`src/rtl/mem_wb_multi_pkg.sv`:
```
// Shared constants, stage-action encoding and helpers for the MEM/WB multi-lane register.
// The optional counters are enabled by defining MEM_WB_PERF_EN.
package mem_wb_multi_pkg;

    localparam int unsigned LANES_DEF   = 2;
    localparam int unsigned DATA_W_DEF  = 32;
    localparam int unsigned ADDR_W_DEF  = 5;
    localparam int unsigned STALL_W_DEF = 7;

    localparam logic [DATA_W_DEF-1:0] ZERO_WORD     = DATA_W_DEF'(0);
    localparam logic [ADDR_W_DEF-1:0] ZERO_REG_ADDR = ADDR_W_DEF'(0);
    localparam logic                  FALSE_V       = 1'b0;
    localparam logic                  TRUE_V        = 1'b1;

    // What the stage does on a given edge, already prioritised.
    typedef enum logic [1:0] {
        ACT_HOLD    = 2'd0,
        ACT_CAPTURE = 2'd1,
        ACT_BUBBLE  = 2'd2,
        ACT_FLUSH   = 2'd3
    } stage_act_e;

    function automatic logic [2:0] popcount4(input logic [3:0] v);
        popcount4 = 3'(v[0]) + 3'(v[1]) + 3'(v[2]) + 3'(v[3]);
    endfunction

endpackage

```
`src/rtl/mem_wb_multi_if.sv`:
```
// MEM/WB stage bus: pipeline control, MEM-side lanes, regfile write port, forwarding and counters.
// retired/bubbles carry live values only when MEM_WB_PERF_EN is defined.
interface mem_wb_multi_if
    import mem_wb_multi_pkg::*;
#(
    parameter int unsigned LANES   = LANES_DEF,
    parameter int unsigned DATA_W  = DATA_W_DEF,
    parameter int unsigned ADDR_W  = ADDR_W_DEF,
    parameter int unsigned STALL_W = STALL_W_DEF,
    parameter int unsigned NFWD    = 2
) ();

    logic [STALL_W-1:0]       stall;
    logic                     flush;
    logic [LANES-1:0]         wreg_i;
    logic [LANES*ADDR_W-1:0]  wd_i;
    logic [LANES*DATA_W-1:0]  wdata_i;
    logic [LANES-1:0]         we;
    logic [LANES*ADDR_W-1:0]  waddr;
    logic [LANES*DATA_W-1:0]  wdata;
    logic [NFWD*ADDR_W-1:0]   fwd_raddr;
    logic [NFWD-1:0]          fwd_hit;
    logic [NFWD*DATA_W-1:0]   fwd_data;
    logic [63:0]              retired;
    logic [31:0]              bubbles;

    modport master (
        output stall, flush, wreg_i, wd_i, wdata_i, fwd_raddr,
        input  we, waddr, wdata, fwd_hit, fwd_data, retired, bubbles
    );

    modport slave (
        input  stall, flush, wreg_i, wd_i, wdata_i, fwd_raddr,
        output we, waddr, wdata, fwd_hit, fwd_data, retired, bubbles
    );

endinterface

```
`src/rtl/mem_wb_multi_fwd_lookup.sv`:
```
// One forwarding lookup port: matches a read address against the live registered write lanes.
module mem_wb_fwd_lookup
    import mem_wb_multi_pkg::*;
#(
    parameter int unsigned LANES  = LANES_DEF,
    parameter int unsigned DATA_W = DATA_W_DEF,
    parameter int unsigned ADDR_W = ADDR_W_DEF
) (
    input  logic [LANES-1:0]        we,
    input  logic [LANES*ADDR_W-1:0] waddr,
    input  logic [LANES*DATA_W-1:0] wdata,
    input  logic [ADDR_W-1:0]       raddr,
    output logic                    hit_c,
    output logic [DATA_W-1:0]       data_c
);

    // Ascending scan so the highest matching lane provides the data.
    always_comb begin
        hit_c  = FALSE_V;
        data_c = DATA_W'(ZERO_WORD);
        if (raddr != ADDR_W'(ZERO_REG_ADDR)) begin
            for (int unsigned k = 0; k < LANES; k++) begin
                if (we[k] && (waddr[k*ADDR_W +: ADDR_W] == raddr)) begin
                    hit_c  = TRUE_V;
                    data_c = wdata[k*DATA_W +: DATA_W];
                end
            end
        end
    end

endmodule

```
`src/rtl/mem_wb_multi.sv`:
```
// MEM/WB pipeline register for LANES write-back slots with stall/bubble/flush, x0 and
// same-destination suppression, forwarding lookups; retire/bubble counters under MEM_WB_PERF_EN.
module mem_wb_multi
    import mem_wb_multi_pkg::*;
#(
    parameter int unsigned LANES     = LANES_DEF,
    parameter int unsigned DATA_W    = DATA_W_DEF,
    parameter int unsigned ADDR_W    = ADDR_W_DEF,
    parameter int unsigned STALL_W   = STALL_W_DEF,
    parameter int unsigned STAGE_IDX = 5,
    parameter int unsigned NFWD      = 2
) (
    input logic            clk,
    input logic            rst,
    mem_wb_multi_if.slave  bus
);

    logic [LANES-1:0]        qual_c;
    logic [LANES-1:0]        keep_c;
    logic [LANES-1:0]        we_q;
    logic [LANES*ADDR_W-1:0] waddr_q;
    logic [LANES*DATA_W-1:0] wdata_q;
    stage_act_e              act_c;
    logic                    unused_stall;

    // Only this stage's bit and the next stage's bit matter.
    assign unused_stall = ^bus.stall;

    always_comb begin
        act_c = ACT_HOLD;
        if (bus.flush) begin
            act_c = ACT_FLUSH;
        end else if (!bus.stall[STAGE_IDX]) begin
            act_c = ACT_CAPTURE;
        end else if (!bus.stall[STAGE_IDX+1]) begin
            act_c = ACT_BUBBLE;
        end
    end

    // A lane is dropped when a later lane in the bundle writes the same register.
    for (genvar k = 0; k < LANES; k++) begin : g_qual
        logic [ADDR_W-1:0] addr_k;
        logic              shadowed_c;

        assign addr_k    = bus.wd_i[k*ADDR_W +: ADDR_W];
        assign qual_c[k] = bus.wreg_i[k] && (addr_k != ADDR_W'(ZERO_REG_ADDR));

        always_comb begin
            shadowed_c = FALSE_V;
            for (int unsigned j = k + 1; j < LANES; j++) begin
                if (qual_c[j] && (bus.wd_i[j*ADDR_W +: ADDR_W] == addr_k)) begin
                    shadowed_c = TRUE_V;
                end
            end
        end

        assign keep_c[k] = qual_c[k] && !shadowed_c;
    end

    always_ff @(posedge clk) begin
        if (!rst) begin
            we_q    <= '0;
            waddr_q <= '0;
            wdata_q <= '0;
        end else begin
            case (act_c)
                ACT_FLUSH, ACT_BUBBLE: begin
                    we_q    <= '0;
                    waddr_q <= '0;
                    wdata_q <= '0;
                end
                ACT_CAPTURE: begin
                    we_q    <= keep_c;
                    waddr_q <= bus.wd_i;
                    wdata_q <= bus.wdata_i;
                end
                default: ;
            endcase
        end
    end

    assign bus.we    = we_q;
    assign bus.waddr = waddr_q;
    assign bus.wdata = wdata_q;

    logic [NFWD-1:0]        fwd_hit_c;
    logic [NFWD*DATA_W-1:0] fwd_data_c;

    for (genvar p = 0; p < NFWD; p++) begin : g_fwd
        mem_wb_fwd_lookup #(
            .LANES  (LANES),
            .DATA_W (DATA_W),
            .ADDR_W (ADDR_W)
        ) u_lookup (
            .we     (we_q),
            .waddr  (waddr_q),
            .wdata  (wdata_q),
            .raddr  (bus.fwd_raddr[p*ADDR_W +: ADDR_W]),
            .hit_c  (fwd_hit_c[p]),
            .data_c (fwd_data_c[p*DATA_W +: DATA_W])
        );
    end

    assign bus.fwd_hit  = fwd_hit_c;
    assign bus.fwd_data = fwd_data_c;

`ifdef MEM_WB_PERF_EN
    logic [63:0] retired_q;
    logic [31:0] bubbles_q;

    // Counters clear only on reset; flush and hold leave them alone.
    always_ff @(posedge clk) begin
        if (!rst) begin
            retired_q <= '0;
            bubbles_q <= '0;
        end else begin
            case (act_c)
                ACT_CAPTURE: retired_q <= retired_q + 64'(popcount4(4'(keep_c)));
                ACT_BUBBLE:  bubbles_q <= bubbles_q + 32'd1;
                default: ;
            endcase
        end
    end

    assign bus.retired = retired_q;
    assign bus.bubbles = bubbles_q;
`else
    assign bus.retired = '0;
    assign bus.bubbles = '0;
`endif

endmodule

```
`src/flat_wrapper.sv`:
```
// flat-port wrapper written by rule: the top's interface ports become plain ports
module mem_wb_multi_flat import mem_wb_multi_pkg::*;
#(
    parameter int unsigned LANES     = LANES_DEF,
    parameter int unsigned DATA_W    = DATA_W_DEF,
    parameter int unsigned ADDR_W    = ADDR_W_DEF,
    parameter int unsigned STALL_W   = STALL_W_DEF,
    parameter int unsigned STAGE_IDX = 5,
    parameter int unsigned NFWD      = 2
)
  (clk, rst, bus_stall, bus_flush, bus_wreg_i, bus_wd_i, bus_wdata_i, bus_fwd_raddr, bus_we, bus_waddr, bus_wdata, bus_fwd_hit, bus_fwd_data, bus_retired, bus_bubbles);
  mem_wb_multi_if #(.LANES(LANES), .DATA_W(DATA_W), .ADDR_W(ADDR_W), .STALL_W(STALL_W), .NFWD(NFWD)) bus_i ();
  input logic clk;
  input logic rst;
  input wire logic [$bits(bus_i.stall)-1:0] bus_stall;
  input wire logic [$bits(bus_i.flush)-1:0] bus_flush;
  input wire logic [$bits(bus_i.wreg_i)-1:0] bus_wreg_i;
  input wire logic [$bits(bus_i.wd_i)-1:0] bus_wd_i;
  input wire logic [$bits(bus_i.wdata_i)-1:0] bus_wdata_i;
  input wire logic [$bits(bus_i.fwd_raddr)-1:0] bus_fwd_raddr;
  output wire logic [$bits(bus_i.we)-1:0] bus_we;
  output wire logic [$bits(bus_i.waddr)-1:0] bus_waddr;
  output wire logic [$bits(bus_i.wdata)-1:0] bus_wdata;
  output wire logic [$bits(bus_i.fwd_hit)-1:0] bus_fwd_hit;
  output wire logic [$bits(bus_i.fwd_data)-1:0] bus_fwd_data;
  output wire logic [$bits(bus_i.retired)-1:0] bus_retired;
  output wire logic [$bits(bus_i.bubbles)-1:0] bus_bubbles;
  assign bus_i.stall = bus_stall;
  assign bus_i.flush = bus_flush;
  assign bus_i.wreg_i = bus_wreg_i;
  assign bus_i.wd_i = bus_wd_i;
  assign bus_i.wdata_i = bus_wdata_i;
  assign bus_i.fwd_raddr = bus_fwd_raddr;
  assign bus_we = bus_i.we;
  assign bus_waddr = bus_i.waddr;
  assign bus_wdata = bus_i.wdata;
  assign bus_fwd_hit = bus_i.fwd_hit;
  assign bus_fwd_data = bus_i.fwd_data;
  assign bus_retired = bus_i.retired;
  assign bus_bubbles = bus_i.bubbles;
  mem_wb_multi #(.LANES(LANES), .DATA_W(DATA_W), .ADDR_W(ADDR_W), .STALL_W(STALL_W), .STAGE_IDX(STAGE_IDX), .NFWD(NFWD)) u_core (.clk(clk), .rst(rst), .bus(bus_i));
endmodule
```
`config.mk`:
```
export PLATFORM = ihp-sg13g2
export DESIGN_NAME = mem_wb_multi_flat
export DESIGN_NICKNAME = d
export VERILOG_FILES = /design/src/rtl/mem_wb_multi_pkg.sv /design/src/rtl/mem_wb_multi_if.sv /design/src/rtl/mem_wb_multi_fwd_lookup.sv /design/src/rtl/mem_wb_multi.sv /design/src/flat_wrapper.sv
export SDC_FILE = /design/constraint.sdc
export NUM_CORES = 1
export LEC_CHECK = 0
export BUFFER_PORTS_ARGS = -buffer_cell sg13g2_buf_2
export CAP_MARGIN = 10
export CORE_MARGIN = 30
export CORE_UTILIZATION = 40
export CTS_BUF_LIST = sg13g2_buf_4 sg13g2_buf_8
export DETAILED_ROUTE_END_ITERATION = 6
export GPL_TIMING_DRIVEN = 0
export HOLD_SLACK_MARGIN = 0.15
export PLACE_DENSITY_LB_ADDON = 0.08
export SLEW_MARGIN = 5
export SYNTH_ARGS = -nofsm -noshare
export SYNTH_HDL_FRONTEND = slang
export SYNTH_HIERARCHICAL = 1
export SYNTH_SLANG_ARGS = --single-unit
```
`constraint.sdc`:
```
create_clock -name clk -period 1.5 [get_ports clk]
set_input_delay 0.075 -clock clk [delete_from_list [all_inputs] [get_ports clk]]
set_output_delay 0.075 -clock clk [all_outputs]
set_load 0.01 [all_outputs]
```
Word-level counts from Yosys, hierarchy flattened
Cells that the tools add are included.

Logic and storage cells: 45. Input port bits: 96. Bits in read-only memories: 0. Bits in registers: 76. Memory bits (writable): 0. Bits in latches: 0. Memories: 0.

Magnitude comparators: 0. Reductions and logical operators: 15. Divide/modulo/power cells: 0. Equality and inequality tests: 8. Bitwise operators: 0. Muxes and demuxes: 19. Shift operators: 0. $add $sub $neg: 0. Multiply operators: 0.

Operator list (number): $mux W32 (6); $pmux W64 S2 (1); $eq A5 B5 Y1 (5); $pmux W10 S2 (1); $reduce_bool A5 Y1 (4); $logic_and A1 B1 Y1 (8); $mux W1 (7); $mux W2 (3); $eq A2 B2 Y1 const B (2); $pmux W2 S2 (1); $eq A2 B1 Y1 const B (1); $reduce_bool A2 Y1 (1); $reduce_or A2 Y1 (1); $logic_not A1 Y1 (1).

Logic depth before layout (Yosys ltp)
Gate-level depths: netlist of run 1.

Depth in word-level cells: 7. Gate-level depth with buffers: 7.

Cells and area by module
Netlist of run 1, hierarchy kept.

By module, submodules not included: mem_wb_multi (times used 1, area an instance 6256.9 µm², cells each 372); mem_wb_fwd_lookup (times used 2, area an instance 1121.3 µm², cells each 128).

Least setup slack after synthesis of run 1
Ideal clock, no wire load.

Kind: register -> output. Start: register u_core.waddr_q[2] (netlist: u_core/bus.waddr[2]). End: output bus_fwd_data[0]. Path slack: 0.346 ns. Buffers on the path: 2. Data arrival time: 1.079 ns. Cell stages (with the launch flop): 8. Data required time: 1.425 ns. Cells stage by stage: dfrbpq_1 xor2_1 nor4_1 nand3_1 or3_1 buf_1 buf_4 o21ai_1.

Cells in the longest elaborated chain, start to end: 5.

RTL lines: start: declaration (line mem_wb_multi.sv:21) `logic [LANES*ADDR_W-1:0] waddr_q;`; start signal: assignment (line mem_wb_multi.sv:74) `waddr_q <= bus.wd_i;`; $eq A5 B5 Y1 (line mem_wb_multi_fwd_lookup.sv:23) `if (we[k] && (waddr[k*ADDR_W +: ADDR_W] == raddr)) begin`; $logic_and A1 B1 Y1 (line mem_wb_multi_fwd_lookup.sv:23); $mux W32 (2 in series) (line mem_wb_multi_fwd_lookup.sv:23); $mux W32 (line mem_wb_multi_fwd_lookup.sv:21) `if (raddr != ADDR_W'(ZERO_REG_ADDR)) begin`; end: declaration (line flat_wrapper.sv:25) `output wire logic [$bits(bus_i.fwd_data)-1:0] bus_fwd_data;`.

No other way between the ends.

Final worst setup path of run 1
Start: register u_core.waddr_q[0] (netlist: u_core/bus.waddr[0]). End: output bus_fwd_data[3].

The elaborated chain is that of the path after synthesis.

==> summary by stage, run 1 <==
Hold path
The startpoint identified for the worst hold timing path is bus_flush. The class of the most critical hold timing path is input port to flop.

Worst setup path
Tracing the worst setup path back leads to its startpoint at u_core/bus.waddr[0]. At the worst endpoint, the required time is 1420 ps. In this run the worst path has a maximum fanout of 8. The critical path in this run is classified as flop to output port. The cell occurring most often along the worst timing path is sg13g2_buf_4. The combined buffer and inverter count along the critical path is 3. In this design, the stage delay of the slowest critical-path cell is 250 ps. Broken down by cell family, the worst path's largest delay share belongs to simple AND/OR/NAND/NOR gates. Among all stages on the critical path, the largest delay is contributed by sg13g2_or3_2. The worst setup path is captured at an output port. The signal on the critical path passes through xor2_1 > nor4_2 > nand3_1 > or3_2 > buf_4 > buf_4 > o21ai_1 > buf_2. The startpoint identified for the worst register-to-register timing path is u_core/bus.we[1].

At the worst endpoint, the arrival time is 1490 ps. STA classifies the critical path startpoint as a flop.

Place
In this run the cell area measured after placement is 12,100 µm². The final HPWL from detailed placement is 29,400 µm. The cell total after placement is 1,072. Buffers placed on the I/O ports in this run total 232. At the end of routability-driven placement, the weighted congestion stood at 0.681. Prior to clock tree synthesis, the placed netlist has a worst setup slack of -145 ps.

Global route
The global-route total usage across every layer is 11.0%. The initial antenna violation count is 0. The overall overflow remaining after global route is 0.

The first global-routing pass estimated 49,800 µm of wire. The largest net degree at the start of global routing is 17. The number of global-route vias before repair is 5,947.

Power and ir drop
The switching power share of the total is 18.9%. The share of total power in the clock network is 28.3%. The internal portion of the total power is 3.96 mW. The power share of the sequential group is 58.4%.

The static leakage is 502 nW. Power spread over the standard cell area amounts to 336 nW/µm². For this design the total switching power over the nets is 926 µW.

The worst-case IR drop observed on VDD is 6.31 mV. The combinational share of power is 13.3%. The power after layout is 4.89 mW.

STA
At the pin with the least slew margin, the transition time is 276 ps. The worst hold-check slack is 212 ps. The final hold violation count is 0.

The final critical-path required period is 1570 ps. The total of endpoints with negative setup slack in the final report is 38. Setup slack on the critical path of the routed design comes to -65.7 ps. The max-fanout violation count is 1. The part of the cycle the worst path needs is 104%. In this run the tightest slew margin relative to its limit is 89.0%. Setup total negative slack on the finished layout was measured at -678 ps. The max-slew violation total from the final report is 0.

Setup repair after global routing could not meet its margin everywhere. On the final layout, the worst clock skew is 0 ps. Derived from the worst setup path, the maximum achievable clock frequency is 0.639 GHz.

Finish
The total inserted antenna cells is 0. The finished cells cover 14,500 µm². The filler cell count in the final layout is 1,055.

The layout-stage area growth over the synthesis result is 71.0%. The fraction of the core area covered by cells at the end of the flow is 69.6%. Once layout is complete, the cells apart from fillers number 1,192.

The total number of nets in the final design is 1,286. Cells with a size suffix above 1 make up 26.2% of the layout.

Clock network
The insertion delay to the later sink of the worst-skew pair is 220 ps. The clock passes through at most 2 buffers. The number of buffers created by CTS is 17. TritonCTS built the clock tree. The register clock-pin slew on the reported worst setup and hold paths is 30 ps. CTS built an H-tree with a depth of 4. For this design, the sink count on the clock tree is 76. The library cell used as clock root buffer is sg13g2_buf_8.

Logic synthesis
The number of different library cells used by synthesis comes to 28. Synthesis produced 628 cells. The synthesized area per cell is 13.5 µm². During synthesis, Yosys emitted a total of 6 warnings.

The netlist area before placement is 8500 µm². In this run, synthesis produced a sequential element count of 76. Of the synthesized area, sequential elements account for 43.8%.

Floorplanning
The core footprint is 20,900 µm². The row count is 38. The horizontal die dimension is 206 µm.

The floorplan step defined a die boundary enclosing 42,400 µm². The vertical extent of the die is 206 µm. In this run the count of I/O pins placed on the die edge is 334. The number of well taps is 0. Once the floorplan was initialized, standard cells occupied 40.7% of the core.

Status
The flow ran to the end, but the final reports show violations. The final reports fail on fanout limit, setup timing.

Drt
After detailed routing, the average wire length per cell comes to 30.4 µm. The detail route stage leaves a number of antenna-violating nets equal to 0. The DRC violations left is 0. The number of design-rule violations left by the first detailed-router iteration is 310. For this block, the via count after detailed routing is 5,850. The number of detailed-routing iterations run before antenna repair is 4. The number of vias per cell is 4.91. The final layout contains routed wiring with a total length of 36,300 µm.

Job
The count of max-cap constraint violations is 0.
worst reg2reg max path, stage by stage, from the launching register on:
cell and delay, ps:
sg13g2_dfrbpq_1 230, sg13g2_inv_1 50, sg13g2_or2_1 110, sg13g2_o21ai_1 40, sg13g2_and2_1 100, sg13g2_dlygate4sd3_1 360
power groups by stage:
stage / Sequential [mW] / Combinational (mW) / Clock [mW]
finish: 2.86 / 0.650 / 1.38
detailed placement: 2.88 / 0.458 / 0
global route: 2.86 / 0.706 / 1.48
floorplan: 2.88 / 0.249 / 0
global placement: 2.88 / 0.438 / 0
CTS: 2.86 / 0.589 / 1.40
registers in the layout, summed over array words and instances, names as in the netlist:
| register | cells |
|---|---|
| u_core/bus.waddr | 10 |
| u_core/bus.wdata | 64 |
| u_core/bus.we | 2 |
path summary, 6_finish.rpt:
| check | to | slack [ps] | cells past startpoint |
|---|---|---|---|
| max | bus_fwd_data[3] | -70 | 8 |
| min | u_core/bus.wdata[54] | 210 | 5 |
| max reg2reg | u_core/bus.we[1] | 510 | 5 |
| min reg2reg | u_core/bus.wdata[1] | 330 | 2 |
metal layers:
layer   GRT usage [%]  wire, µm
Metal2           26.4     18200
Metal3           18.1     17000
Metal5              0        36
Metal4          0.239      1010
cells in the mapped netlist:
library cell,instances,area share [%]
sg13g2_xnor2_1,8,1.4
sg13g2_nor4_1,6,0.77
sg13g2_or3_1,2,0.30
sg13g2_dfrbpq_1,76,44
sg13g2_or4_1,3,0.51
sg13g2_a221oi_1,1,0.17
sg13g2_tielo,1,0.085
sg13g2_nor2_2,2,0.26
sg13g2_tiehi,1,0.085
sg13g2_xor2_1,17,2.9
sg13g2_nor3_1,3,0.32
sg13g2_nand2_1,4,0.34
sg13g2_and2_1,1,0.11
sg13g2_buf_1,122,10
sg13g2_buf_2,13,1.4
sg13g2_or2_1,4,0.43
sg13g2_o21ai_1,64,6.8
sg13g2_buf_4,6,1.0
sg13g2_a21oi_1,2,0.21
sg13g2_nand3b_1,1,0.15
sg13g2_nand3_1,67,7.2
sg13g2_nand4_1,2,0.26
sg13g2_nor3_2,2,0.38
sg13g2_nor2_1,75,6.4
sg13g2_inv_1,67,4.3
sg13g2_a22oi_1,74,9.4
sg13g2_buf_8,1,0.28
sg13g2_nand2b_1,3,0.32
cell usage in the layout, fill, tap and decap left out, types with 3 or more instances in the layout:
| cell type | instances |
|---|---|
| sg13g2_a22oi_1 | 74 |
| sg13g2_buf_1 | 161 |
| sg13g2_buf_16 | 6 |
| sg13g2_buf_2 | 250 |
| sg13g2_buf_4 | 3 |
| sg13g2_buf_8 | 35 |
| sg13g2_dfrbpq_1 | 69 |
| sg13g2_dfrbpq_2 | 7 |
| sg13g2_dlygate4sd3_1 | 77 |
| sg13g2_inv_1 | 70 |
| sg13g2_nand2_1 | 4 |
| sg13g2_nand2b_1 | 3 |
| sg13g2_nand3_1 | 67 |
| sg13g2_nor2_1 | 75 |
| sg13g2_nor3_2 | 3 |
| sg13g2_nor4_1 | 4 |
| sg13g2_o21ai_1 | 64 |
| sg13g2_or2_1 | 4 |
| sg13g2_or4_1 | 3 |
| sg13g2_tiehi | 76 |
| sg13g2_tielo | 96 |
| sg13g2_xnor2_1 | 8 |
| sg13g2_xor2_1 | 17 |
area by class of cell:
cell class,count,area (µm²),share of cell area (%)
Clock inverter,4,21.8,0.150
Inverter,67,377,2.60
Sequential cell,76,3740,25.7
Clock buffer,17,401,2.76
Multi-Input combinational cell,341,3320,22.9
Timing Repair Buffer,376,4250,29.2
Tie cell,172,1250,8.58
Buffer,139,1190,8.17
kinds of logic after synthesis:
logic type	share of synthesized area (%)
simple gates	17.7
other cells	0.171
xor+xnor	4.27
flops	43.8
buf+inv	17.4
compound gates	16.7
timing repair:
| action | 4_1_cts | 5_1_grt |
|---|---|---|
| hold endpoints to repair | 76 | 0 |
| setup buffers | 13 | 24 |
| pin swaps | 16 | 17 |
| hold buffers | 77 | 0 |
| gates resized for setup | 58 | 22 |
| setup endpoints to repair | 64 | 65 |
Note: power is estimated with default switching activity, not from simulation.
==> run 2: changes to the inputs <==
--- a/config.mk
+++ b/config.mk
@@ -11,7 +11,6 @@
 export CORE_UTILIZATION = 40
 export CTS_BUF_LIST = sg13g2_buf_4 sg13g2_buf_8
 export DETAILED_ROUTE_END_ITERATION = 6
-export GPL_TIMING_DRIVEN = 0
 export HOLD_SLACK_MARGIN = 0.15
 export PLACE_DENSITY_LB_ADDON = 0.08
 export SLEW_MARGIN = 5
==> summary by stage, run 2 (synthesis gave the netlist of run 1 again) <==
Floorplanning
The initial standard-cell utilization of the core is 40.7%. The die is 206 µm tall. The core footprint is 20,900 µm². The number of well taps is 0. The initialized floorplan defines 38 standard-cell rows.

The area enclosed by the die boundary is 42,400 µm². During I/O placement, the number of pins put on the boundary was 334. The horizontal die dimension is 206 µm.

Finish
Leaving out fill and tap cells, the most frequent cell in the layout is sg13g2_buf_2. The post-route netlist has 27.8% of its cells at a drive strength greater than 1. The fraction of the core area covered by cells at the end of the flow is 65.1%. Relative to the synthesized area, the layout overhead comes to 60.1%. The library cells used most frequently in the layout, excluding fill and tap cells, are sg13g2_buf_2, sg13g2_tielo, sg13g2_dlygate4sd3_1. The total number of nets in the final design is 1,173. Fill cells in the final layout number 1,056. The final standard cell count with taps included and fillers excluded is 1,079. The number of flip-flops in the largest register is 64. 0 antenna diodes ended up in the layout.

Worst setup path
STA classifies the critical path endpoint as an output port. The arrival time reported for the critical path endpoint is 1480 ps. The startpoint of the lowest-slack register-to-register path is u_core/bus.we[1]. The number of cells on the worst reg-to-reg path is 5. The cell family contributing the most delay on the critical path is simple AND/OR/NAND/NOR gates. The type of the worst setup path is flop to output port. The critical path goes through xor2_1 > nor4_2 > nand3_1 > or3_2 > buf_8 > buf_16 > o21ai_1 > buf_2. The most critical setup path has its startpoint at u_core/bus.waddr[0]. The instance count on the critical path is 8.

The slowest stage of the critical path is the sg13g2_or3_2 cell. The type of origin of the critical path is a flop. The maximum fanout encountered on the critical timing path is 8.

The critical path ends at bus_fwd_data[57]. The combined buffer and inverter count along the critical path is 3. The peak per-stage delay on the critical path is 220 ps. Across all register-to-register paths, the minimum setup slack is 510 ps. STA puts the critical path data required time at 1420 ps.

The endpoint of the worst-slack reg-to-reg timing path is u_core/bus.we[1].

Clock network
The number of buffers created by CTS is 17. The H-tree was split into 4 levels. TritonCTS built the clock tree. The library cell used as clock root buffer is sg13g2_buf_8. After clock tree synthesis, the clock-pin slew on the worst setup and hold paths is 30 ps. The maximum clock insertion buffer count is 2.

The clock reaches the later pin of the worst-skew pair after 220 ps. The clock net in this run drives a total of 76 sinks.

Drt
In this run, the number of DRC markers left after iteration 0 of detailed routing was 396. Dividing the detail-routed via count by the number of cells gives 5.28. Summing over every cut layer, the via total after detailed routing is 5,702. The number of antenna-violating nets in the routed design is 0. Summed over all layers, the routed wires come to 34,600 µm.

Dividing the detail-routed wire length by the instance count gives 32.0 µm. For this run, design rule violations remaining after detail routing come to 0. The first detailed-routing pass ran for 4 iterations.

Status
The final reports fail on fanout limit, setup timing. The run finished, with violations left.

STA
The final hold violation count was 0. The achievable frequency is 0.643 GHz. The smallest setup slack after layout is -54.4 ps.

The final critical-path required period is 1550 ps. The part of the cycle the worst path needs is 104%. The max-fanout violation count is 1.

For the pin with the worst max-slew slack, the measured transition is 269 ps. Final hold analysis gives a worst-case slack of 175 ps. Setup repair after global routing could not meet its margin everywhere.

The total of endpoints with negative setup slack in the final report is 38. On the final layout, the worst clock skew is 0 ps. Measured against its own limit, the worst slew margin works out to 89.3%.

The max-slew violation total from the final report is 0.

Global route
The initial antenna violation count is 0. For this run the aggregate overflow at the end of global routing stands at 0. The number of global-route vias before repair is 5,573.

Entering global routing, the biggest net connects 17 pins. The first global-routing pass estimated 47,300 µm of wire. The global-route total usage across every layer is 10.4%.

Hold path
The path class of the tightest hold or removal check is input port to flop.

Job
The count of max-cap constraint violations is 0.

Power and ir drop
The worst voltage drop across the vdd grid is 16.5 mV. Power spread over the standard cell area amounts to 353 nW/µm². In this run the static leakage power is 560 nW.

Place
Routability-driven placement finished with a final weighted congestion of 0.731. Buffers placed on the I/O ports in this run total 232. The cell total after placement is 960. At the placement stage, the worst setup path has a slack of 45.4 ps.

Summed over all nets, the half-perimeter wirelength after detailed placement is 28,400 µm.
[run 2: metal layers]
layer,wire length (µm),up-vias,GRT usage (%),share of wire (%)
Metal3,15300,219,16.2,44
Metal2,18000,2677,26.1,52
Metal4,1260,0,0.270,3.7
Metal5,0,-,0,0
Metal1,-,2806,-,-
[run 2: worst min-delay path by stage]
stage	from	endpoint	slack (ps)	depth (start not counted)
2_1_floorplan	rst	u_core/bus.we[1]	160	1
3_3_place_gp	rst	u_core/bus.we[1]	240	2
3_5_place_dp	rst	u_core/bus.we[1]	240	2
4_1_cts	bus_stall[5]	u_core/bus.waddr[4]	150	4
5_1_grt	bus_stall[5]	u_core/bus.waddr[4]	160	4
6_report	bus_stall[5]	u_core/bus.waddr[4]	170	4
[run 2: report_power, final]
| group | total (mW) | switching [mW] | internal, mW |
|---|---|---|---|
| registers | 2.86 | 0.0424 | 2.82 |
| logic | 0.584 | 0.311 | 0.273 |
| clock network | 1.36 | 0.533 | 0.831 |
[run 2: final cells by class]
type                    count  area (µm²)  area share, %
repair buffers            402        4520           33.2
clock buffers              17         401           2.95
flip-flops and latches     76        3740           27.4
inverters                  67         365           2.68
multi-input cells         341        3320           24.4
clock inverters             4        21.8          0.160
tie cells                 172        1250           9.17
[run 2: what timing repair did]
item | 4_1_cts | 5_1_grt
resized for setup | 40 | 19
endpoints found under the hold margin | 76 | 0
setup endpoints to repair | 61 | 63
pin swaps | 13 | 20
hold buffers | 78 | 0
setup buffers | 12 | 8
[run 2: metrics by stage]
step                      area, µm²  total power [mW]  TNS, ps
after floorplan                9740              3.13        0
after global placement        11300              3.27        0
after detailed placement      11300              3.28        0
after CTS                     13400              4.79     -310
after global routing          13600              4.97    -6260
final                         13600              4.81     -752
[run 2: worst reg2reg max path, stage delays in order, from the launching register on]
cell and delay, ps:
sg13g2_dfrbpq_1 230, sg13g2_inv_1 50, sg13g2_or2_1 110, sg13g2_o21ai_1 40, sg13g2_and2_1 100, sg13g2_dlygate4sd3_1 350
